Note: the PDK is modified. The flow below ran on ASAP7 with modified .lib files, in which the cells' delays, pin capacitances and power were randomly rescaled. The results are therefore not those of the original ASAP7. The other PDK files (.lef, .gds, wire RC) are unchanged.

[src/rtl/exec_datapath_if.sv]
// Store port from the execute datapath to data memory.
// The datapath is the master: it drives valid/addr/data and samples ready.
interface exec_datapath_if #(
   parameter int DATA_W = 8,
   parameter int ADDR_W = 4
);
   logic              store_valid;
   logic              store_ready;
   logic [ADDR_W-1:0] store_addr;
   logic [DATA_W-1:0] store_data;

   modport master (output store_valid, output store_addr, output store_data, input store_ready);
   modport slave  (input store_valid, input store_addr, input store_data, output store_ready);
endinterface

[src/rtl/exec_datapath.sv]
// Execute-stage datapath: A/B registers, ALU with iterative shift-add MUL,
// zero flag for BEQ, and a one-deep valid/ready store port.
module exec_datapath #(
   parameter int DATA_W = 8,
   parameter int ADDR_W = 4
) (
   input  logic              clk,
   input  logic              rst_n,
   input  logic              we_a,
   input  logic              we_b,
   input  logic [2:0]        alu_op,
   input  logic              do_alu,
   input  logic              do_store,
   input  logic [3:0]        imm,
   output logic [DATA_W-1:0] reg_a,
   output logic [DATA_W-1:0] reg_b,
   output logic              zero,
   output logic              busy,
   output logic              cmd_drop,
   exec_datapath_if.master   store
);
   localparam int CNT_W = $clog2(DATA_W);

   localparam logic [2:0] OP_ADD = 3'b000;
   localparam logic [2:0] OP_SUB = 3'b001;
   localparam logic [2:0] OP_AND = 3'b010;
   localparam logic [2:0] OP_OR  = 3'b011;
   localparam logic [2:0] OP_MUL = 3'b100;
   localparam logic [2:0] OP_SHL = 3'b101;
   localparam logic [2:0] OP_SHR = 3'b110;
   localparam logic [2:0] OP_CMP = 3'b111;

   typedef enum logic {IDLE, MUL} alu_state_t;
   typedef enum logic {S_IDLE, S_PEND} st_state_t;

   alu_state_t a_state, a_next;
   st_state_t  s_state, s_next;

   logic [DATA_W-1:0] alu_res, mcand, mplier, acc, acc_nxt;
   logic [CNT_W-1:0]  cnt;
   logic [ADDR_W-1:0] st_addr;
   logic [DATA_W-1:0] st_data;
   logic              any_cmd, mul_start, mul_last, st_go, drop;

   assign busy      = (a_state == MUL);
   assign any_cmd   = we_a | we_b | do_alu | do_store;
   assign mul_start = !busy && do_alu && (alu_op == OP_MUL);
   assign mul_last  = busy && (cnt == CNT_W'(DATA_W-1));
   assign st_go     = !busy && do_store && (s_state == S_IDLE);
   // Busy swallows every command; otherwise drops come from A-write or store-port conflicts.
   assign drop      = (busy && any_cmd)
                    | (!busy && we_a && do_alu)
                    | (!busy && do_store && (s_state == S_PEND));
   assign acc_nxt   = acc + (mplier[0] ? mcand : '0);

   assign store.store_valid = (s_state == S_PEND);
   assign store.store_addr  = st_addr;
   assign store.store_data  = st_data;

   always_comb begin
      alu_res = reg_a;
      unique case (alu_op)
         OP_ADD:  alu_res = reg_a + reg_b;
         OP_SUB:  alu_res = reg_a - reg_b;
         OP_AND:  alu_res = reg_a & reg_b;
         OP_OR:   alu_res = reg_a | reg_b;
         OP_SHL:  alu_res = {reg_a[DATA_W-2:0], 1'b0};
         OP_SHR:  alu_res = {1'b0, reg_a[DATA_W-1:1]};
         default: alu_res = reg_a;
      endcase
   end

   always_ff @(posedge clk or negedge rst_n) begin
      if (!rst_n) begin
         a_state <= IDLE;
         s_state <= S_IDLE;
      end else begin
         a_state <= a_next;
         s_state <= s_next;
      end
   end

   always_comb begin
      a_next = a_state;
      s_next = s_state;
      unique case (a_state)
         IDLE: if (mul_start) a_next = MUL;
         MUL:  if (mul_last)  a_next = IDLE;
         default: a_next = IDLE;
      endcase
      unique case (s_state)
         S_IDLE: if (st_go) s_next = S_PEND;
         S_PEND: if (store.store_ready) s_next = S_IDLE;
         default: s_next = S_IDLE;
      endcase
   end

   always_ff @(posedge clk or negedge rst_n) begin
      if (!rst_n) begin
         reg_a    <= '0;
         reg_b    <= '0;
         zero     <= 1'b0;
         cmd_drop <= 1'b0;
         mcand    <= '0;
         mplier   <= '0;
         acc      <= '0;
         cnt      <= '0;
         st_addr  <= '0;
         st_data  <= '0;
      end else begin
         if (drop) cmd_drop <= 1'b1;
         if (st_go) begin
            st_data <= reg_a;
            st_addr <= ADDR_W'(imm);
         end
         if (!busy) begin
            if (we_b) reg_b <= DATA_W'(imm);
            if (do_alu) begin
               if (alu_op == OP_MUL) begin
                  mcand  <= reg_a;
                  mplier <= reg_b;
                  acc    <= '0;
                  cnt    <= '0;
               end else begin
                  if (alu_op != OP_CMP) reg_a <= alu_res;
                  zero <= (alu_op == OP_CMP) ? (reg_a == reg_b) : (alu_res == '0);
               end
            end else if (we_a) begin
               reg_a <= DATA_W'(imm);
            end
         end else begin
            // One partial product per cycle; product is truncated to DATA_W bits.
            acc    <= acc_nxt;
            mcand  <= mcand << 1;
            mplier <= mplier >> 1;
            cnt    <= cnt + 1'b1;
            if (mul_last) begin
               reg_a <= acc_nxt;
               zero  <= (acc_nxt == '0);
            end
         end
      end
   end
endmodule
[src/flat_wrapper.sv]
// flat-port wrapper written by rule: the top's interface ports become plain ports
module exec_datapath_flat 
#(
   parameter int DATA_W = 8,
   parameter int ADDR_W = 4
)
  (clk, rst_n, we_a, we_b, alu_op, do_alu, do_store, imm, reg_a, reg_b, zero, busy, cmd_drop, store_store_valid, store_store_addr, store_store_data, store_store_ready);
  exec_datapath_if #(.DATA_W(DATA_W), .ADDR_W(ADDR_W)) store_i ();
  input  logic clk;
  input  logic rst_n;
  input  logic we_a;
  input  logic we_b;
  input  logic [2:0] alu_op;
  input  logic do_alu;
  input  logic do_store;
  input  logic [3:0] imm;
  output logic [DATA_W-1:0] reg_a;
  output logic [DATA_W-1:0] reg_b;
  output logic zero;
  output logic busy;
  output logic cmd_drop;
  output wire logic [$bits(store_i.store_valid)-1:0] store_store_valid;
  output wire logic [$bits(store_i.store_addr)-1:0] store_store_addr;
  output wire logic [$bits(store_i.store_data)-1:0] store_store_data;
  input wire logic [$bits(store_i.store_ready)-1:0] store_store_ready;
  assign store_store_valid = store_i.store_valid;
  assign store_store_addr = store_i.store_addr;
  assign store_store_data = store_i.store_data;
  assign store_i.store_ready = store_store_ready;
  exec_datapath #(.DATA_W(DATA_W), .ADDR_W(ADDR_W)) u_core (.clk(clk), .rst_n(rst_n), .we_a(we_a), .we_b(we_b), .alu_op(alu_op), .do_alu(do_alu), .do_store(do_store), .imm(imm), .reg_a(reg_a), .reg_b(reg_b), .zero(zero), .busy(busy), .cmd_drop(cmd_drop), .store(store_i));
endmodule
[config.mk]
export PLATFORM = asap7
export DESIGN_NAME = exec_datapath_flat
export DESIGN_NICKNAME = d
export VERILOG_FILES = /design/src/rtl/exec_datapath_if.sv /design/src/rtl/exec_datapath.sv /design/src/flat_wrapper.sv
export SDC_FILE = /design/constraint.sdc
export NUM_CORES = 1
export LEC_CHECK = 0
export BUFFER_PORTS_ARGS = -buffer_cell BUFx2_ASAP7_75t_R
export CORE_ASPECT_RATIO = 0.7
export CORE_MARGIN = 1
export CORE_UTILIZATION = 45
export CORNER = WC
export DETAILED_ROUTE_END_ITERATION = 8
export PLACE_DENSITY = 0.65
export SKIP_CTS_REPAIR_TIMING = 1
export SYNTH_ARGS = -nofsm -noshare
export SYNTH_HDL_FRONTEND = slang
export SYNTH_SLANG_ARGS = --single-unit
export WC_NLDM_LIB_FILES = /design/modified/asap7sc7p5t_AO_RVT_SS_nldm_211120.lib /design/modified/asap7sc7p5t_INVBUF_RVT_SS_nldm_220122.lib /design/modified/asap7sc7p5t_OA_RVT_SS_nldm_211120.lib /design/modified/asap7sc7p5t_SIMPLE_RVT_SS_nldm_211120.lib /design/modified/asap7sc7p5t_SEQ_RVT_SS_nldm_220123.lib
[constraint.sdc]
# times in ps, capacitances in fF
create_clock -name clk -period 1445 [get_ports clk]
set_input_delay 144.5 -clock clk [delete_from_list [all_inputs] [get_ports clk]]
set_output_delay 144.5 -clock clk [all_outputs]
set_load 5 [all_outputs]
[asap7_excerpts/config.mk]
# From asap7/config.mk (excerpt)
# A value set with ?= is a default, which the design's own settings replace.
export DONT_USE_CELLS          = *x1p*_ASAP7* *xp*_ASAP7*
export DONT_USE_CELLS          += SDF* ICG*
export IO_PLACER_H             ?= M4
export IO_PLACER_V             ?= M5
export PLACE_DENSITY ?= 0.60
export MIN_ROUTING_LAYER       ?= M2
export MIN_CLK_ROUTING_LAYER   ?= M4
export MAX_ROUTING_LAYER       ?= M7
[asap7_excerpts/tech.lef]
# From asap7/lef/asap7_tech_1x_201209.lef (excerpt)
LAYER M1
  TYPE ROUTING ;
  DIRECTION VERTICAL ;
  PITCH 0.036 ;
  WIDTH 0.018 ;
END M1
LAYER M2
  TYPE ROUTING ;
  DIRECTION HORIZONTAL ;
  WIDTH 0.018 ;
  PITCH 0.045 0.036 ;
END M2
LAYER M3
  TYPE ROUTING ;
  DIRECTION VERTICAL ;
  PITCH 0.036 ;
  WIDTH 0.018 ;
END M3
LAYER M4
  TYPE ROUTING ;
  DIRECTION HORIZONTAL ;
  PITCH 0.048 ;
  WIDTH 0.024 ;
END M4
LAYER M5
  TYPE ROUTING ;
  DIRECTION VERTICAL ;
  PITCH 0.048 ;
  WIDTH 0.024 ;
END M5
LAYER M6
  TYPE ROUTING ;
  DIRECTION HORIZONTAL ;
  PITCH 0.064 ;
  WIDTH 0.032 ;
END M6
LAYER M7
  TYPE ROUTING ;
  DIRECTION VERTICAL ;
  PITCH 0.064 ;
  WIDTH 0.032 ;
  TYPE ROUTING ;
  DIRECTION VERTICAL ;
END M7
# From asap7/lef/asap7sc7p5t_28_R_1x_220121a.lef (excerpt)
SITE asap7sc7p5t
  CLASS CORE ;
  SIZE 0.054 BY 0.270 ;
END asap7sc7p5t
[asap7_excerpts/setRC.tcl]
# From asap7/setRC.tcl (excerpt)
# Resistance in kohm and capacitance in fF, per um of wire. Final timing uses extracted values instead.
set_layer_rc -layer M2 -resistance 4.62311E-02 -capacitance 1.84542E-01
set_layer_rc -layer M3 -resistance 3.63251E-02 -capacitance 1.53955E-01
set_layer_rc -layer M4 -resistance 2.03083E-02 -capacitance 1.89434E-01
set_layer_rc -layer M5 -resistance 1.93005E-02 -capacitance 1.71593E-01
set_layer_rc -layer M6 -resistance 1.18619E-02 -capacitance 1.76146E-01
set_layer_rc -layer M7 -resistance 1.25311E-02 -capacitance 1.47030E-01
set_wire_rc -signal -resistance 3.23151E-02 -capacitance 1.73323E-01
set_wire_rc -clock -resistance 5.13971E-02 -capacitance 1.44549E-01
[asap7_excerpts/modified/cells.lib]
/* modified .lib (not the original values) */
/* Excerpt of the modified library that the flow read. Cells: for some kinds of gate, the type with
   the most instances after synthesis (run 1). Some cells of the worst setup path after synthesis
   (run 1) are included. Delay tables are given for some arcs of that path, cut to the rows and
   columns near its slews and loads. Of an arc's conditions, only those that set its delay on the
   path are kept. Further tables are examples, with their first few index points only. All files
   have the units and conditions of the first. Everything else is left out. */
/* /design/modified/asap7sc7p5t_AO_RVT_SS_nldm_211120.lib (modified) */
library (asap7sc7p5t_AO_RVT_SS_nldm_211120) {
  delay_model : table_lookup;
  capacitive_load_unit (1,ff);
  leakage_power_unit : "1pW";
  time_unit : "1ps";
  voltage_unit : "1V";
  nom_voltage : 0.63;
  lu_table_template (delay_template_7x7_x1) {
    variable_1 : input_net_transition;
    variable_2 : total_output_net_capacitance;
  }
  cell (AO21x1_ASAP7_75t_R) {
    area : 0.08748;
    leakage_power () {
      value : 3031.58;
    }
    pin (Y) {
      direction : output;
      function : "(A1 * A2) + (B)";
      max_capacitance : 46.08;
    }
    pin (A1) {
      direction : input;
      capacitance : 0.658568;
    }
    pin (A2) {
      direction : input;
      capacitance : 0.676163;
    }
    pin (B) {
      direction : input;
      capacitance : 0.6773;
    }
  }
  cell (AOI221x1_ASAP7_75t_R) {
    area : 0.20412;
    pin (Y) {
      direction : output;
      function : "(!A1 * !B1 * !C) + (!A1 * !B2 * !C) + (!A2 * !B1 * !C) + (!A2 * !B2 * !C)";
      max_capacitance : 46.08;
      timing () {
        related_pin : "C";
        timing_sense : negative_unate;
        timing_type : combinational;
        when : "(A1 * !A2 * B1 * !B2)";
        cell_rise (delay_template_7x7_x1) {
          index_1 ("20, 40");
          index_2 ("0.72, 1.44");
          values ( \
            "32.6736, 42.744", \
            "40.1694, 51.1034" \
          );
        }
      }
    }
    pin (A1) {
      direction : input;
      capacitance : 1.05073;
    }
    pin (A2) {
      direction : input;
      capacitance : 0.992932;
    }
    pin (B1) {
      direction : input;
      capacitance : 1.05233;
    }
    pin (B2) {
      direction : input;
      capacitance : 1.00126;
    }
    pin (C) {
      direction : input;
      capacitance : 1.04527;
    }
  }
}
/* /design/modified/asap7sc7p5t_INVBUF_RVT_SS_nldm_220122.lib (modified) */
library (asap7sc7p5t_INVBUF_RVT_SS_nldm_211120) {
  lu_table_template (delay_template_7x7_x1) {
    variable_1 : input_net_transition;
    variable_2 : total_output_net_capacitance;
  }
  cell (BUFx2_ASAP7_75t_R) {
    area : 0.0729;
    leakage_power () {
      value : 4073.54;
    }
    pin (Y) {
      direction : output;
      function : "A";
      max_capacitance : 92.16;
      timing () {
        related_pin : "A";
        timing_sense : positive_unate;
        timing_type : combinational;
        cell_fall (delay_template_7x7_x1) {
          index_1 ("40, 80");
          index_2 ("2.88, 5.76");
          values ( \
            "73.6651, 86.6486", \
            "92.4841, 105.967" \
          );
        }
      }
    }
    pin (A) {
      direction : input;
      capacitance : 0.511565;
    }
  }
  cell (INVx1_ASAP7_75t_R) {
    area : 0.04374;
    leakage_power () {
      value : 1301.17;
    }
    pin (Y) {
      direction : output;
      function : "!A";
      max_capacitance : 46.08;
      timing () {
        related_pin : "A";
        timing_sense : negative_unate;
        timing_type : combinational;
        cell_fall (delay_template_7x7_x1) {
          index_1 ("80, 160");
          index_2 ("0.72, 1.44");
          values ( \
            "27.616, 36.7706", \
            "37.3706, 50.0116" \
          );
        }
      }
    }
    pin (A) {
      direction : input;
      capacitance : 0.532465;
    }
  }
}
/* /design/modified/asap7sc7p5t_OA_RVT_SS_nldm_211120.lib (modified) */
library (asap7sc7p5t_OA_RVT_SS_nldm_211120) {
  lu_table_template (delay_template_7x7_x1) {
    variable_1 : input_net_transition;
    variable_2 : total_output_net_capacitance;
  }
  cell (OA21x2_ASAP7_75t_R) {
    area : 0.10206;
    leakage_power () {
      value : 5889.8;
    }
    pin (Y) {
      direction : output;
      function : "(A1 * B) + (A2 * B)";
      max_capacitance : 92.16;
      timing () {
        related_pin : "A1";
        timing_sense : positive_unate;
        timing_type : combinational;
        cell_rise (delay_template_7x7_x1) {
          index_1 ("20, 40");
          index_2 ("1.44, 2.88");
          values ( \
            "46.4385, 54.0714", \
            "55.0732, 62.6793" \
          );
        }
      }
    }
    pin (A1) {
      direction : input;
      capacitance : 0.451444;
    }
    pin (A2) {
      direction : input;
      capacitance : 0.477773;
    }
    pin (B) {
      direction : input;
      capacitance : 0.467815;
    }
  }
}
/* /design/modified/asap7sc7p5t_SIMPLE_RVT_SS_nldm_211120.lib (modified) */
library (asap7sc7p5t_SIMPLE_RVT_SS_nldm_211120) {
  lu_table_template (delay_template_7x7_x1) {
    variable_1 : input_net_transition;
    variable_2 : total_output_net_capacitance;
  }
  power_lut_template (power_template_7x7_x1) {
    variable_1 : input_transition_time;
    variable_2 : total_output_net_capacitance;
  }
  cell (AND3x1_ASAP7_75t_R) {
    area : 0.08748;
    leakage_power () {
      value : 3543.33;
    }
    pin (Y) {
      direction : output;
      function : "(A * B * C)";
      max_capacitance : 46.08;
    }
    pin (A) {
      direction : input;
      capacitance : 0.581588;
    }
    pin (B) {
      direction : input;
      capacitance : 0.541801;
    }
    pin (C) {
      direction : input;
      capacitance : 0.540964;
    }
  }
  cell (AND5x1_ASAP7_75t_R) {
    area : 0.11664;
    pin (Y) {
      direction : output;
      function : "(A * B * C * D * E)";
      max_capacitance : 368.64;
      timing () {
        related_pin : "B";
        timing_sense : positive_unate;
        timing_type : combinational;
        cell_rise (delay_template_7x7_x1) {
          index_1 ("40, 80");
          index_2 ("5.76, 11.52");
          values ( \
            "166.363, 232.466", \
            "181.892, 248.027" \
          );
        }
      }
    }
    pin (A) {
      direction : input;
      capacitance : 0.509885;
    }
    pin (B) {
      direction : input;
      capacitance : 0.459071;
    }
    pin (C) {
      direction : input;
      capacitance : 0.457668;
    }
    pin (D) {
      direction : input;
      capacitance : 0.457362;
    }
    pin (E) {
      direction : input;
      capacitance : 0.497664;
    }
  }
  cell (FAx1_ASAP7_75t_R) {
    area : 0.20412;
    pin (CON) {
      direction : output;
      function : "(!A * !B) + (!A * !CI) + (!B * !CI)";
      max_capacitance : 46.08;
      timing () {
        related_pin : "B";
        timing_sense : negative_unate;
        timing_type : combinational;
        when : "(A * !CI)";
        cell_fall (delay_template_7x7_x1) {
          index_1 ("80, 160");
          index_2 ("1.44, 2.88");
          values ( \
            "85.1963, 107.881", \
            "113.159, 143.918" \
          );
        }
      }
    }
    pin (SN) {
      direction : output;
      function : "(A * B * !CI) + (A * !B * CI) + (!A * B * CI) + (!A * !B * !CI)";
      max_capacitance : 46.08;
    }
    pin (A) {
      direction : input;
      capacitance : 2.08496;
    }
    pin (B) {
      direction : input;
      capacitance : 2.28131;
    }
    pin (CI) {
      direction : input;
      capacitance : 1.73116;
    }
  }
  cell (MAJx2_ASAP7_75t_R) {
    area : 0.13122;
    leakage_power () {
      value : 3578.56;
    }
    pin (Y) {
      direction : output;
      function : "(A * B) + (A * C) + (B * C)";
      max_capacitance : 92.16;
    }
    pin (A) {
      direction : input;
      capacitance : 0.689291;
    }
    pin (B) {
      direction : input;
      capacitance : 1.29733;
    }
    pin (C) {
      direction : input;
      capacitance : 1.09445;
    }
  }
  cell (NAND2x1_ASAP7_75t_R) {
    area : 0.08748;
    leakage_power () {
      value : 2131.59;
    }
    pin (Y) {
      direction : output;
      function : "(!A) + (!B)";
      max_capacitance : 46.08;
      timing () {
        related_pin : "A";
        timing_sense : negative_unate;
        timing_type : combinational;
        cell_rise (delay_template_7x7_x1) {
          index_1 ("5, 10, 20");
          index_2 ("0.72, 1.44, 2.88");
          values ( \
            "18.8702, 24.8537, 36.5686", \
            "20.943, 26.9779, 38.7414", \
            "25.4027, 31.401, 43.1649" \
          );
        }
      }
      internal_power () {
        related_pin : "B";
        rise_power (power_template_7x7_x1) {
          index_1 ("5, 10, 20");
          index_2 ("0.72, 1.44, 2.88");
          values ( \
            "0.105287, 0.10858, 0.110976", \
            "0.100963, 0.105087, 0.107943", \
            "0.0976052, 0.0998294, 0.103993" \
          );
        }
      }
    }
    pin (A) {
      direction : input;
      capacitance : 0.804662;
    }
    pin (B) {
      direction : input;
      capacitance : 0.804266;
    }
  }
  cell (NOR2x1_ASAP7_75t_R) {
    area : 0.08748;
    leakage_power () {
      value : 1798.86;
    }
    pin (Y) {
      direction : output;
      function : "(!A * !B)";
      max_capacitance : 46.08;
      timing () {
        related_pin : "A";
        timing_sense : negative_unate;
        timing_type : combinational;
        cell_rise (delay_template_7x7_x1) {
          index_1 ("5, 10");
          index_2 ("0.72, 1.44");
          values ( \
            "15.0603, 20.0824", \
            "16.8229, 21.8823" \
          );
        }
      }
    }
    pin (A) {
      direction : input;
      capacitance : 1.09064;
    }
    pin (B) {
      direction : input;
      capacitance : 1.10856;
    }
  }
  cell (OR3x1_ASAP7_75t_R) {
    area : 0.08748;
    leakage_power () {
      value : 1442.09;
    }
    pin (Y) {
      direction : output;
      function : "(A) + (B) + (C)";
      max_capacitance : 46.08;
      timing () {
        related_pin : "A";
        timing_sense : positive_unate;
        timing_type : combinational;
        cell_rise (delay_template_7x7_x1) {
          index_1 ("5, 10");
          index_2 ("0.72, 1.44, 2.88");
          values ( \
            "20.9834, 26.2992, 36.4855", \
            "22.8856, 28.2276, 38.4618" \
          );
        }
      }
    }
    pin (A) {
      direction : input;
      capacitance : 0.637048;
    }
    pin (B) {
      direction : input;
      capacitance : 0.592647;
    }
    pin (C) {
      direction : input;
      capacitance : 0.593252;
    }
  }
  cell (TIEHIx1_ASAP7_75t_R) {
    area : 0.04374;
    leakage_power () {
      value : 1.44451;
    }
    pin (H) {
      direction : output;
      function : "1";
    }
  }
  cell (XNOR2x2_ASAP7_75t_R) {
    area : 0.16038;
    leakage_power () {
      value : 6035.13;
    }
    pin (Y) {
      direction : output;
      function : "(A * B) + (!A * !B)";
      max_capacitance : 92.16;
      timing () {
        related_pin : "A";
        timing_sense : positive_unate;
        timing_type : combinational;
        when : "B";
        cell_rise (delay_template_7x7_x1) {
          index_1 ("5, 10, 20");
          index_2 ("1.44, 2.88, 5.76");
          values ( \
            "38.3488, 45.4261, 57.6544", \
            "39.9403, 47.0201, 59.2496", \
            "43.077, 50.1439, 62.3772" \
          );
        }
      }
      internal_power () {
        related_pin : "B";
        when : "!A";
        rise_power (power_template_7x7_x1) {
          index_1 ("5, 10");
          index_2 ("1.44, 2.88, 5.76");
          values ( \
            "0.333997, 0.338762, 0.343375", \
            "0.330941, 0.335606, 0.340236" \
          );
        }
      }
    }
    pin (A) {
      direction : input;
      capacitance : 1.06459;
    }
    pin (B) {
      direction : input;
      capacitance : 1.01337;
    }
  }
}
/* /design/modified/asap7sc7p5t_SEQ_RVT_SS_nldm_220123.lib (modified) */
library (asap7sc7p5t_SEQ_RVT_SS_nldm_220123) {
  lu_table_template (delay_template_7x7) {
    variable_1 : input_net_transition;
    variable_2 : total_output_net_capacitance;
  }
  power_lut_template (passive_power_template_7x1) {
    variable_1 : input_transition_time;
  }
  cell (DFFASRHQNx1_ASAP7_75t_R) {
    area : 0.37908;
    leakage_power () {
      value : 6727.38;
    }
    pin (QN) {
      direction : output;
      function : "IQN";
      max_capacitance : 46.08;
      timing () {
        related_pin : "CLK";
        timing_sense : non_unate;
        timing_type : rising_edge;
        cell_fall (delay_template_7x7) {
          index_1 ("5, 10, 20");
          index_2 ("1.44, 2.88");
          values ( \
            "95.9773, 111.167", \
            "97.9602, 113.153", \
            "101.896, 117.093" \
          );
        }
      }
    }
    pin (CLK) {
      direction : input;
      capacitance : 0.442662;
      internal_power () {
        when : "(!D * !RESETN * !SETN * !QN)";
        rise_power (passive_power_template_7x1) {
          index_1 ("5, 10, 20");
          values ( \
            "0.241986, 0.240193, 0.237355" \
          );
        }
      }
    }
    pin (D) {
      direction : input;
      capacitance : 0.538367;
    }
    pin (RESETN) {
      direction : input;
      capacitance : 0.718106;
    }
    pin (SETN) {
      direction : input;
      capacitance : 1.04694;
    }
    ff (IQN,IQNN) {
      clear : "!SETN";
      clocked_on : "CLK";
      next_state : "!D";
      preset : "!RESETN";
    }
  }
}
# results with the modified .lib
Yosys cells after proc, flatten, opt, wreduce, memory -nomap -nowiden
Index checks and enable logic that the tools add are counted.

operators by class
  add/subtract/negate cells = 4
  $mul = 0
  div/mod/pow operators = 0
  $lt $le $gt $ge = 0
  equality and inequality tests = 14
  shifts and indexed selects = 0
  mux-type cells = 31
  bitwise operators = 9
  reduce and logical (&&, ||, !) cells = 20

operators with widths
  cell                 count
  $mux 8               16
  $pmux 8 s6           1
  $logic_not 8->1      2
  $eq 3x3->1 const B   5
  $logic_and 1x1->1    9
  $mux 1               9
  $mux 3               3
  $add 8x4->8          1
  $add 8x8->8          1
  $and 8x4->8          1
  $eq 8x4->1           1
  $or 8x4->8           1
  $sub 8x4->8          1
  $eq 3x2->1 const B   2
  $or 1x1->1           5
  $pmux 1 s2           2
  $reduce_and 2->1     2
  $reduce_and 4->1     1
  $reduce_bool 2->1    2
  $add 3x1->3 const B  1
  $eq 3x1->1 const B   1
  $logic_not 3->1      1
  $ne 3x1->1 const B   1
  $ne 3x2->1 const B   1
  other kinds (7)      8

word-level totals
  register bits = 55
  latch bits = 0
  memory bits (writable) = 0
  bits in read-only memories = 0
  input port bits = 14
  output and inout port bits = 32
  logic and storage cells = 90
  memories = 0

Logic depth before layout (Yosys ltp)
Gate-level depths: netlist (run 1).

  depth in word-level cells = 7
  mapped depth = 12

Least setup slack after synthesis (run 1)
OpenSTA, ideal clock, no wires.

  path kind = register to register
  from = register u_core.reg_b[1]
  to = register u_core.zero
  arrival = 1024.1 ps
  data required time = 1407.2 ps
  path slack = 383.1 ps
  cell stages (with the launch flop) = 13
  path buffers = 1
  period minus slack after synthesis = 1061.9 ps
  path through = DFFASRHQNx1 -> BUFx2 -> INVx1 -> FAx1 -> INVx1 -> FAx1 -> INVx1 -> AO32x1 -> AO21x1 -> AOI221x1 -> AND5x1 -> AND3x1 -> OA21x2

on the way
  cells in the longest elaborated chain, start to end = 7
  elaborated cells on any way between the ends = 11
  those cells by class = 2 x add/sub; 1 x eq/ne; 5 x mux; 2 x bitwise; 1 x reduce/logical

ends and longest elaborated chain
  what                                       line                  source
  start: declaration                         exec_datapath.sv:16   output logic [DATA_W-1:0] reg_b,
  start signal: assignment                   exec_datapath.sv:117  if (we_b) reg_b <= DATA_W'(imm);
  $sub 8x4->8, or another cell as far along  exec_datapath.sv:64   OP_SUB: alu_res = reg_a - reg_b;
  $pmux 8 s6                                 exec_datapath.sv:62   unique case (alu_op)
  $logic_not 8->1                            exec_datapath.sv:126  zero <= (alu_op == OP_CMP) ? (reg_a == reg_b) : (alu_res == '0);
  $mux 1 (*)                                 exec_datapath.sv:126
  $mux 1 (*)                                 exec_datapath.sv:119  if (alu_op == OP_MUL) begin
  $mux 1 (*)                                 exec_datapath.sv:118  if (do_alu) begin
  $mux 1 (*)                                 exec_datapath.sv:116  if (!busy) begin
  end signal: assignment                     exec_datapath.sv:126
  end signal: assignment                     exec_datapath.sv:139  zero <= (acc_nxt == '0);
  end: declaration                           exec_datapath.sv:17   output logic zero,

Mark *: on every way between the ends. The rest lies on a longest branch, timed or not. The select of a mux whose other input is x is not followed.
A chain may end at the register's enable or synchronous reset.

Final worst setup path (run 1)
  from = register u_core.reg_a[1]
  to = register u_core.zero

on the way
  cells in the longest elaborated chain, start to end = 7
  elaborated cells on any way between the ends = 11
  those cells by class = 2 x add/sub; 1 x eq/ne; 5 x mux; 2 x bitwise; 1 x reduce/logical

ends and longest elaborated chain
  what                                       line                  source
  start: declaration                         exec_datapath.sv:15   output logic [DATA_W-1:0] reg_a,
  start signal: assignment                   exec_datapath.sv:125  if (alu_op != OP_CMP) reg_a <= alu_res;
  start signal: assignment                   exec_datapath.sv:129  reg_a <= DATA_W'(imm);
  start signal: assignment                   exec_datapath.sv:138  reg_a <= acc_nxt;
  $sub 8x4->8, or another cell as far along  exec_datapath.sv:64
  $pmux 8 s6                                 exec_datapath.sv:62
  $logic_not 8->1                            exec_datapath.sv:126
  $mux 1 (*)                                 exec_datapath.sv:126
  $mux 1 (*)                                 exec_datapath.sv:119
  $mux 1 (*)                                 exec_datapath.sv:118
  $mux 1 (*)                                 exec_datapath.sv:116

Marks and branches as above.

The excerpt's cells in the synthesized netlist (run 1)
cells by type
  cell                           count  area of all instances (um^2)
  DFFASRHQNx1                    51     19.333
  INVx1                          45     1.968
  NAND2x1                        30     2.624
  AO21x1                         27     2.362
  BUFx2                          27     1.968
  OA21x2                         21     2.143
  OR3x1                          18     1.575
  XNOR2x2                        17     2.726
  AND3x1                         14     1.225
  NOR2x1                         9      0.787
  MAJx2                          8      1.050
  FAx1                           6      1.225
  AOI221x1                       4      0.816
  AND5x1                         3      0.350
  TIEHIx1                        1      0.044
  types not in the excerpt (26)  133    15.324
  all cells                      414    55.521

Cell delays on the worst setup path before layout (run 1)
OpenSTA, ideal clock, no wires.

start of the path
  path kind = register to register
  clock arrival at the launching flip-flop = 0.0 ps

arc by arc
  cell         pins       transitions   input transition (ps)  fanout  load (fF)  arc delay (ps)  output arrival (ps)
  DFFASRHQNx1  CLK -> QN  rise -> fall  0.0                    2       2.79       108.3           108.3
  BUFx2        A -> Y     fall -> fall  63.3                   6       4.40       91.6            199.9
  INVx1        A -> Y     fall -> rise  50.2                   4       8.18       85.1            285.0
  FAx1         B -> CON   rise -> fall  139.1                  2       1.62       109.5           394.5
  INVx1        A -> Y     fall -> rise  131.8                  1       1.73       53.8            448.2
  FAx1         CI -> CON  rise -> fall  67.1                   2       2.16       85.6            533.8
  FAx1         CON -> SN  fall -> rise  109.0                  1       0.53       59.0            592.9
  INVx1        A -> Y     rise -> fall  91.6                   1       0.47       25.7            618.6
  AO32x1       B2 -> Y    fall -> fall  28.3                   1       0.68       71.8            690.3
  AO21x1       B -> Y     fall -> fall  30.7                   1       1.04       57.3            747.6
  AOI221x1     C -> Y     fall -> rise  28.5                   2       1.13       41.9            789.4
  AND5x1       B -> Y     rise -> rise  70.8                   1       0.54       118.4           907.8
  AND3x1       B -> Y     rise -> rise  41.7                   1       0.45       70.3            978.2
  OA21x2       A1 -> Y    rise -> rise  29.8                   1       0.54       45.9            1024.1

end of the path
  arrival = 1024.1 ps
  data required time = 1407.2 ps
  path slack = 383.1 ps

# results with the modified .lib
==> summary.txt, run 1 <==
Run status
  • Status: complete, no violations

Pwr
  • P_leak: 998 nW
  • Pwr dens: 4250 nW/um2
  • VDD IR max: between 0.0009 and 0.001 V
  • Tot Pwr: 259 uW

Cells and area
  • Share of cells above drive strength 1: 32.4%
  • Final core utilization: 50.1%
  • Final #Nets: 504
  • ANT cells: 0
  • Layout fillers: roughly 650
  • Multi-input logic area: 30.6 um2
  • Synth-to-Final Area Change: 9.66%
  • Register area: slightly below 20 um2

Global routing
  • GR M2 Demand/Resource: 22.5%
  • Number of global-route vias before repair: roughly 3800
  • Global Route Usage Sum: 8.93%
  • M4 Use GR: 2.98%
  • M3 GRT Util: 16.4%
  • First-pass GRT wire length: between 1500 and 2000 um
  • GR peak layer: M2
  • Overflow after GRT: 0
  • Largest net degree at the start of global routing: 36

Clock network
  • Clock Tree Buf Depth: 2
  • H-tree levels: 2
  • Insertion delay to the later sink of the worst-skew pair: 150 ps
  • Clock root buffer: BUFx4
  • Clk slew on worst S/H paths: 68 ps
  • CTS tree: done
  • Clk sinks: 51
  • CTS Buf Count: 5

Timing
  • Fin Clk Skew: 10.6 ps
  • Final Hold Fails: 0
  • Final setup violating endpoints: 0
  • Minimum clock period: 1062 ps
  • Fin crit share: 73.5%
  • Min Hold Slack: 12.3 ps
  • Worst-Margin Slew: ~240 ps
  • Setup TNS: 0 ps
  • Max Transition Viols Final: 0
  • Rel. slew slack: 25.7%
  • RSZ-0062 raised after global routing: false
  • Max Fclk: 942 MHz

Logic synthesis
  • Syn Std Cell Area: 55.5 um2
  • Async S/R FF share, synth: 100%
  • Primary FF master, synth: DFFASRHQNx1
  • Number of distinct library cells after synthesis: 41
  • Ranking of synthesized cells by area: DFFASRHQNx1 (35%), XNOR2x2 (4.9%), NAND2x1 (4.7%)
  • Post-synthesis register bit count: a little over 50
  • Register area share after synthesis: roughly a third
  • Yosys warnings: 1
  • Cells after Synth: 414
  • Top-area cell type share of the netlist area: 34.8%
  • Synth top cells by count: DFFASRHQNx1 (51), INVx1 (45), NAND2x1 (30)
  • Synth area leader: DFFASRHQNx1
  • Synthesized area per cell: 0.134 um2
  • Most numerous cell in the Yosys netlist: DFFASRHQNx1

Placement
  • Port buffer count: 41
  • RD Place Congestion: 0.589
  • HPWL Detailed: approximately 900 um

Drt
  • Per-cell routed wire length: 2.21 um
  • M3 WL: between 500 and 600 um
  • Remaining DRCs: 0
  • Number of vias per cell: 7.59
  • Routed Antenna Nets: 0
  • Via count: 4198
  • DR WL M4: ~150 um
  • Total Wirelength: 1220 um
  • DR iter-0 viols: 82
  • Drt first pass iters: 4
  • M2 wire length: 491 um

Floorplan
  • # rows: 34
  • Initial Util: between 40% and 50%
  • Core area: approximately 120 um2
  • Die W: 15.3 um
  • Die height: 11.3 um
  • DIE AREA: 173 um2
  • # IOs: 46

Setup path
  • Crit path DAT: 1183 ps
  • Req. time, crit path: 1566 ps
  • Crit end category: flip-flop
  • Reg2reg path depth: 11
  • FF-to-FF setup slack: 383 ps
  • CP startpoint kind: flip-flop
  • Maximum fanout along the worst path: 8
  • Setup CP Type: flip-flop to flip-flop

Run
  • # Max-Cap Violations: 0

Min path
  • Hold Crit Class: input pin to flip-flop
  • Hold depth: 2
worst max-delay path, cell delays in order, from the launching register on:
cell         delay (ps)
DFFASRHQNx1         146
INVx1               111
FAx1                108
INVx1                55
FAx1                156
INVx1                27
AO32x1               74
AO21x1               59
AOI221x1             47
AND5x1              129
AND3x1               73
OA21x2               48
layout by cell type (no fill, tap or decap), types with 7 or more instances in the layout:
| cell type | instances |
|---|---|
| AND2x2 | 11 |
| AND3x1 | 14 |
| AO21x1 | 27 |
| AO22x1 | 10 |
| AOI21x1 | 14 |
| BUFx2 | 48 |
| DFFASRHQNx1 | 51 |
| INVx1 | 44 |
| MAJx2 | 8 |
| NAND2x1 | 30 |
| NOR2x1 | 9 |
| OA211x2 | 17 |
| OA21x2 | 21 |
| OAI21x1 | 12 |
| OAI22x1 | 7 |
| OR2x2 | 16 |
| OR3x1 | 18 |
| TIEHIx1 | 51 |
| XNOR2x2 | 17 |
sequential cells by signal (all words and copies together), names as in the netlist:
| name | flops |
|---|---|
| u_core.reg_b | 4 |
| u_core.store.store_addr | 4 |
| u_core.busy | 1 |
| u_core.store.store_valid | 1 |
| u_core.cnt | 3 |
| u_core.cmd_drop | 1 |
| u_core.reg_a | 8 |
| u_core.store.store_data | 8 |
| u_core.zero | 1 |
| u_core.mcand | 8 |
| u_core.acc | 8 |
| u_core.mplier | 4 |
where the power goes:
group / internal (mW) / total, mW / switching (mW)
logic: 0.0630 / 0.152 / 0.0883
registers: 0.0634 / 0.0908 / 0.0272
clock network: 0.00535 / 0.0156 / 0.0103
total: 0.132 / 0.259 / 0.126
cells by family (layout without fill, tap and decap cells):
kind of cell    Yosys count  after routing  share of synthesized area (%)
xor+xnor                 17             17                           4.91
simple gates            110            110                           17.9
other cells               2             55                          0.158
fa+ha+maj                14             14                           4.10
compound gates          132            132                           28.2
flops                    51             51                           34.8
buf+inv                  88            106                           9.90
worst paths after layout:
kind | start | end
worst max-delay path | u_core.reg_a[1] | u_core.zero
worst min-delay path | store_store_ready | u_core.store.store_valid
worst max register to register | u_core.reg_a[1] | u_core.zero
worst min register to register | u_core.store.store_valid | u_core.store.store_valid
max in group asynchronous | rst_n | u_core.cmd_drop
min in group asynchronous | rst_n | u_core.store.store_data[6]
layer usage:
metal  share of wire [%]  up-vias
M2                    40     2402
M6                     0        0
M3                    46      269
M5                   2.0        0
M7                     0        -
M1                     -     1500
M4                    12       27
final cells by class:
type / instances / area share, %
clock buffer: 7 / 1.08
clock inverter: 1 / 0.120
inverter: 51 / 3.90
multi-input combinational: 273 / 50.3
sequential: 51 / 31.8
tap: 68 / 3.26
tie: 55 / 3.95
timing repair buffer: 47 / 5.68
stage by stage:
stage               area (um2)  setup slack, ps  cells
floorplan                 57.8              383    467
global placement          60.2              424    545
detailed placement        60.2              402    545
CTS                       60.9              392    553
global route              60.9              355    553
finish                    60.9              383    553
Note: power is estimated with default switching activity, not from simulation.
==> run 2, diff against run 1 <==
--- a/config.mk
+++ b/config.mk
@@ -11,7 +11,7 @@
 export CORE_UTILIZATION = 45
 export CORNER = WC
 export DETAILED_ROUTE_END_ITERATION = 8
-export PLACE_DENSITY = 0.65
+export PLACE_DENSITY = 0.67
 export SKIP_CTS_REPAIR_TIMING = 1
 export SYNTH_ARGS = -nofsm -noshare
 export SYNTH_HDL_FRONTEND = slang
==> constraint.sdc (replaced) <==
# times in ps, capacitances in fF
create_clock -name clk -period 850 [get_ports clk]
set_input_delay 85 -clock clk [delete_from_list [all_inputs] [get_ports clk]]
set_output_delay 85 -clock clk [all_outputs]
set_load 5 [all_outputs]
# results with the modified .lib
==> run 2 against run 1 <==
Net effect: the flow now finishes with violations (negative setup slack); non-clock buffer count up 55; clock-buffer cell count did not move; cell count is 9.9% higher; sequential power increased by 54%; sequential share of layout area fell by 2.3 points; register-to-register slack got worse by 440 ps; critical path depth is the same; die area unchanged; flip-flop and latch count did not move; worst setup slack got worse by 440 ps; first-iteration DRC count is 110% higher.
==> summary.txt, run 2 (synthesis gave the netlist of run 1 again) <==
Run status
  • Status: complete, but fails checks
  • Failing checks: negative setup slack

Clock network
  • CTS tree: done
  • Clk sinks: 51
  • H-tree levels: 2
  • Clk slew on worst S/H paths: 74 ps
  • Insertion delay to the later sink of the worst-skew pair: 150 ps
  • Clock Tree Buf Depth: 2
  • Clock root buffer: BUFx4
  • CTS Buf Count: 5

Setup path
  • R2r startpoint: u_core.reg_b[0]
  • Setup CP Type: flip-flop to flip-flop
  • FF-to-FF setup slack: -59 ps
  • Reg2reg path depth: 11
  • Crit end category: flip-flop
  • Maximum fanout along the worst path: 4
  • CP startpoint kind: flip-flop
  • Req. time, crit path: 974 ps
  • Crit path DAT: about 1000 ps
  • Worst r2r dst: u_core.zero

Timing
  • Max Transition Viols Final: 0
  • Final Hold Fails: 0
  • Worst setup margin: -58.8 ps
  • RSZ-0062 raised after global routing: true
  • Min Hold Slack: 21.3 ps
  • Worst-Margin Slew: 234 ps
  • Minimum clock period: 909 ps
  • Fin crit share: 107%
  • Rel. slew slack: roughly 27%
  • Final setup violating endpoints: 2
  • Max Fclk: 1100 MHz
  • Fin Clk Skew: 11.2 ps

Cells and area
  • Design Area, Final: about 66 um2
  • ANT cells: 0
  • Final #Nets: ~560
  • Synth-to-Final Area Change: 18.4%
  • Most frequent cells in the layout: BUFx2 (95), DFFASRHQNx1 (51), TIEHIx1 (51)
  • Most common cell after layout, fill and taps aside: BUFx2
  • Share of cells above drive strength 1: approximately 40%
  • Layout fillers: ~680

Global routing
  • First-pass GRT wire length: 2010 um
  • Number of global-route vias before repair: 3964
  • Overflow after GRT: 0
  • Largest net degree at the start of global routing: 33
  • Global Route Usage Sum: 9.19%

Pwr
  • Pwr dens: roughly 7300 nW/um2
  • VDD IR max: 0.00189 V
  • P_leak: 1160 nW

Drt
  • Total Wirelength: 1270 um
  • Per-cell routed wire length: 2.09 um
  • Routed Antenna Nets: 0
  • Number of vias per cell: approximately 7.3
  • DR iter-0 viols: 171
  • Drt first pass iters: 4
  • Via count: 4445
  • Remaining DRCs: 0

Placement
  • Post-DP Area: 64.0 um2
  • RD Place Congestion: 0.588
  • Port buffer count: 41
  • HPWL Detailed: 989 um

Floorplan
  • DIE AREA: 173 um2
  • # rows: 34
  • Die W: 15.3 um
  • Core area: 121 um2
  • Initial Util: 45.7%
  • # IOs: 46
  • Die height: 11.3 um

Min path
  • Hold Crit Class: input pin to async pin

Run
  • # Max-Cap Violations: 0
run 2: cell types whose count changed in the layout (fill, tap and decap cells not counted), moves of 2 or more:
| cell | change |
|---|---|
| INVx3 | +2 |
| BUFx2 | +47 |
| INVx1 | -3 |
| BUFx3 | +4 |
| BUFx6f | +3 |
run 2: metal layers:
metal | share of wire (%) | GRT usage [%] | vias to the layer above | routed length, um
M6 | 0 | 0 | 0 | 0
M4 | 11 | 2.53 | 21 | 139
M1 | - | - | 1609 | -
M2 | 42 | 23.8 | 2526 | 529
M5 | 1.2 | 1.26 | 0 | 15
M3 | 46 | 17.2 | 289 | 587
M7 | 0 | 0 | - | 0
run 2: worst max-delay path by stage:
stage	from	to	slack, ps	cells after the start
3_5_place_dp	u_core.reg_b[0]	u_core.zero	-59	11
3_3_place_gp	u_core.reg_b[0]	u_core.zero	-41	11
5_1_grt	u_core.mplier[0]	u_core.zero	-84	9
6_report	u_core.reg_b[0]	u_core.zero	-59	11
2_1_floorplan	u_core.mplier[0]	u_core.zero	-92	11
4_1_cts	u_core.reg_b[0]	u_core.zero	-71	11
run 2: worst max-delay path: stages, from the launching register on:
cell and delay [ps]:
DFFASRHQNx1 136, NOR2x1 39, FAx1 71, BUFx3 80
MAJx2 75, MAJx2 86, OR3x1 63, NAND2x1 30
AO32x1 69, AND5x1 115, AND3x1 74, OA21x2 47
run 2: power breakdown:
part           switching (mW)  internal (mW)
logic                   0.176          0.130
registers              0.0317          0.108
clock network          0.0182         0.0164
run 2: cell type report:
| cell class | instances | area [um2] | area share, % |
|---|---|---|---|
| multi-input combinational | 273 | 30.7 | 46.7 |
| sequential | 51 | 19.3 | 29.4 |
| timing repair buffer | 102 | 7.74 | 11.8 |
| inverter | 51 | 2.51 | 3.82 |
| tie | 55 | 2.41 | 3.66 |
| tap | 68 | 1.98 | 3.02 |
| clock buffer | 7 | 1.02 | 1.55 |
| clock inverter | 1 | 0.0729 | 0.111 |
run 2: stage by stage:
| step | power (mW) | TNS, ps | worst slack [ps] | std cells | util (%) |
|---|---|---|---|---|---|
| after floorplan | 0.379 | -150 | -92.2 | 467 | - |
| after global placement | 0.439 | -44.0 | -41.4 | 594 | 52.7 |
| after detailed placement | 0.442 | -79.3 | -58.8 | 594 | 52.7 |
| after CTS | 0.477 | -142 | -70.7 | 602 | 53.6 |
| after global routing | 0.499 | -161 | -84.2 | 608 | 54.1 |
| final | 0.481 | -61.1 | -58.8 | 608 | 54.1 |
==> run 3, diff against run 2 <==
--- a/config.mk
+++ b/config.mk
@@ -5,11 +5,13 @@
 export SDC_FILE = /design/constraint.sdc
 export NUM_CORES = 1
 export LEC_CHECK = 0
+export ABC_AREA = 1
 export BUFFER_PORTS_ARGS = -buffer_cell BUFx2_ASAP7_75t_R
 export CORE_ASPECT_RATIO = 0.7
 export CORE_MARGIN = 1
 export CORE_UTILIZATION = 45
 export CORNER = WC
+export CTS_CLUSTER_SIZE = 28
 export DETAILED_ROUTE_END_ITERATION = 8
 export PLACE_DENSITY = 0.67
 export SKIP_CTS_REPAIR_TIMING = 1
# results with the modified .lib
==> run 3 against run 2 <==
Net effect: the flow now finishes without violations; clock skew increased by 2.0 ps; critical path depth grew 2; hold slack worse by 2.6 ps; critical endpoint unchanged; highest routed layer unchanged.
==> summary.txt, run 3 <==
Logic synthesis
  • Ranking of synthesized cells by area: DFFASRHQNx1 (33%), NOR2x1 (12%), AO21x1 (6.6%)
  • Syn Std Cell Area: 58.7 um2
  • Post-synthesis register bit count: 51
  • Number of distinct library cells after synthesis: 34
  • Synth top cells by count: INVx1 (80), NOR2x1 (80), DFFASRHQNx1 (51)
  • Primary FF master, synth: DFFASRHQNx1
  • Async S/R FF share, synth: 100%
  • Synthesized area per cell: 0.123 um2
  • Cells after Synth: about 480
  • Synth area leader: DFFASRHQNx1
  • Register area share after synthesis: 32.9%
  • Top-area cell type share of the netlist area: 32.9%
  • Yosys warnings: 1

Cells and area
  • Most common cell after layout, fill and taps aside: NOR2x1
  • Most frequent cells in the layout: NOR2x1 (80), INVx1 (75), BUFx2 (66)
  • Synth-to-Final Area Change: 14.1%
  • Share of cells above drive strength 1: a little over a fifth
  • ANT cells: 0
  • Final #Nets: approximately 600

Timing
  • Rel. slew slack: 20.2%
  • Fin Clk Skew: roughly 13 ps
  • Min Hold Slack: 18.8 ps
  • Final Hold Fails: 0
  • Worst setup margin: between 20 and 30 ps
  • Worst-Margin Slew: 255 ps
  • Minimum clock period: just over 800 ps
  • Fin crit share: 96.7%
  • RSZ-0062 raised after global routing: true
  • Setup TNS: 0 ps
  • Max Transition Viols Final: 0
  • Max Fclk: roughly 1200 MHz
  • Final setup violating endpoints: 0

Setup path
  • Maximum fanout along the worst path: 5
  • CP startpoint kind: flip-flop
  • CP delay by family, top: simple AND/OR/NAND/NOR gates
  • Max incr delay on CP: roughly 150 ps
  • R2r startpoint: u_core.mplier[0]
  • Worst path buffer plus inverter count: 4
  • Critical-path cell list: BUFx6f -> NOR3x1 -> NOR2x1 -> OAI21x1 -> INVx2 -> OAI21x1 -> FAx1 -> INVx1 -> OR4x1 -> OR5x1 -> OAI21x1 -> INVx1 -> AOI21x1
  • Worst r2r dst: u_core.zero
  • CP most frequent cell: OAI21x1
  • Crit end category: flip-flop
  • FF-to-FF setup slack: 28 ps
  • Setup CP Type: flip-flop to flip-flop
  • Reg2reg path depth: 13
  • Req. time, crit path: 980 ps
  • Crit path DAT: between 900 and 1000 ps
  • Max stage delay cell, worst path: DFFASRHQNx1

Global routing
  • First-pass GRT wire length: around 2000 um
  • Global Route Usage Sum: 8.86%
  • Largest net degree at the start of global routing: 34
  • Overflow after GRT: 0
  • Number of global-route vias before repair: 4003

Floorplan
  • Die W: 15.7 um
  • DIE AREA: 181 um2
  • # rows: 35
  • Core area: 129 um2
  • Initial Util: ~46%
  • Die height: roughly 12 um
  • # IOs: 46

Drt
  • Number of vias per cell: 6.82
  • M3 WL: 576 um
  • Drt first pass iters: 4
  • DR iter-0 viols: 107
  • Routed Antenna Nets: 0
  • Per-cell routed wire length: between 2 and 2.5 um
  • DR WL M4: 150 um
  • Via count: between 4000 and 5000
  • Uppermost layer routed: M5
  • Total Wirelength: 1310 um
  • Remaining DRCs: 0
  • M2 wire length: between 500 and 600 um

Pwr
  • Pwr dens: 6870 nW/um2
  • VDD IR max: between 0.0015 and 0.002 V
  • P_leak: 1090 nW

Clock network
  • CTS tree: done
  • Clock root buffer: BUFx4
  • CTS Buf Count: 5
  • Clk slew on worst S/H paths: 78 ps
  • H-tree levels: 2
  • Clk sinks: 51
  • Insertion delay to the later sink of the worst-skew pair: 153 ps
  • Clock Tree Buf Depth: 2

Placement
  • Setup WS pre-CTS: 6.45 ps
  • RD Place Congestion: 0.599
  • Port buffer count: 41
  • HPWL Detailed: 1040 um

Min path
  • Hold Crit Class: input pin to async pin

Run status
  • Status: complete, no violations

Run
  • # Max-Cap Violations: 0
## run 3: cell count changes after synthesis, sizes merged, moves of 10 or more
cell | before | now
AND3 | 15 | 5
NAND2 | 30 | 44
NOR2 | 9 | 80
OA211 | 17 | 1
NAND3 | 0 | 13
OA21 | 21 | 4
XNOR2 | 17 | 3
AO21 | 27 | 44
INV | 51 | 87
OR2 | 16 | 3
OAI21 | 12 | 31
XOR2 | 0 | 12
## run 3: layer usage
metal  up-vias  GRT usage (%)
M7           -              0
M3         276           16.1
M6           0              0
M4          25           2.41
M1        1647              -
M5           0          0.731
M2        2484           24.0
## run 3: report_power, final
group	total [mW]	switching (mW)	internal (mW)	leakage [nW]
combinational	0.290	0.184	0.106	858
clock	0.0283	0.0193	0.00902	25.9
sequential	0.141	0.0373	0.104	202
## run 3: how the worst max path moves through the flow
| stage | startpoint | end | depth (start not counted) | slack (ps) |
|---|---|---|---|---|
| global route | u_core.reg_a[0] | u_core.zero | 14 | -12 |
| detailed placement | u_core.mplier[0] | u_core.zero | 13 | 6 |
| global placement | u_core.mplier[0] | u_core.zero | 13 | 27 |
| finish | u_core.mplier[0] | u_core.zero | 13 | 28 |
| CTS | u_core.mplier[0] | u_core.zero | 13 | 0.5 |
| floorplan | u_core.reg_a[1] | u_core.zero | 15 | 0.6 |
## run 3: cells by family after synthesis
| kind of cell | Yosys count | synth area share (%) |
|---|---|---|
| simple gates | 173 | 28.7 |
| buf+inv | 117 | 11.0 |
| other cells | 2 | 0.149 |
| flops | 51 | 32.9 |
| compound gates | 115 | 21.0 |
| fa+ha+maj | 6 | 2.08 |
| xor+xnor | 15 | 4.10 |
## run 3: stage by stage
stage	instances	area (um2)	power, mW	util, %
2_1_floorplan	532	61.1	0.377	-
3_3_place_gp	630	64.9	0.420	50.5
3_5_place_dp	630	64.9	0.423	50.5
4_1_cts	638	65.9	0.451	51.3
5_1_grt	650	67.0	0.479	52.1
6_report	650	67.0	0.460	52.1
## run 3: final cells by class
cell class,count,area (um2)
Clock buffer,6,0.583
Inverter,87,4.02
Clock inverter,2,0.408
Timing Repair Buffer,70,5.37
Sequential cell,51,19.3
Multi-Input combinational cell,309,32.9
Tie cell,55,2.41
Fill cell,663,61.6
Tap cell,70,2.04
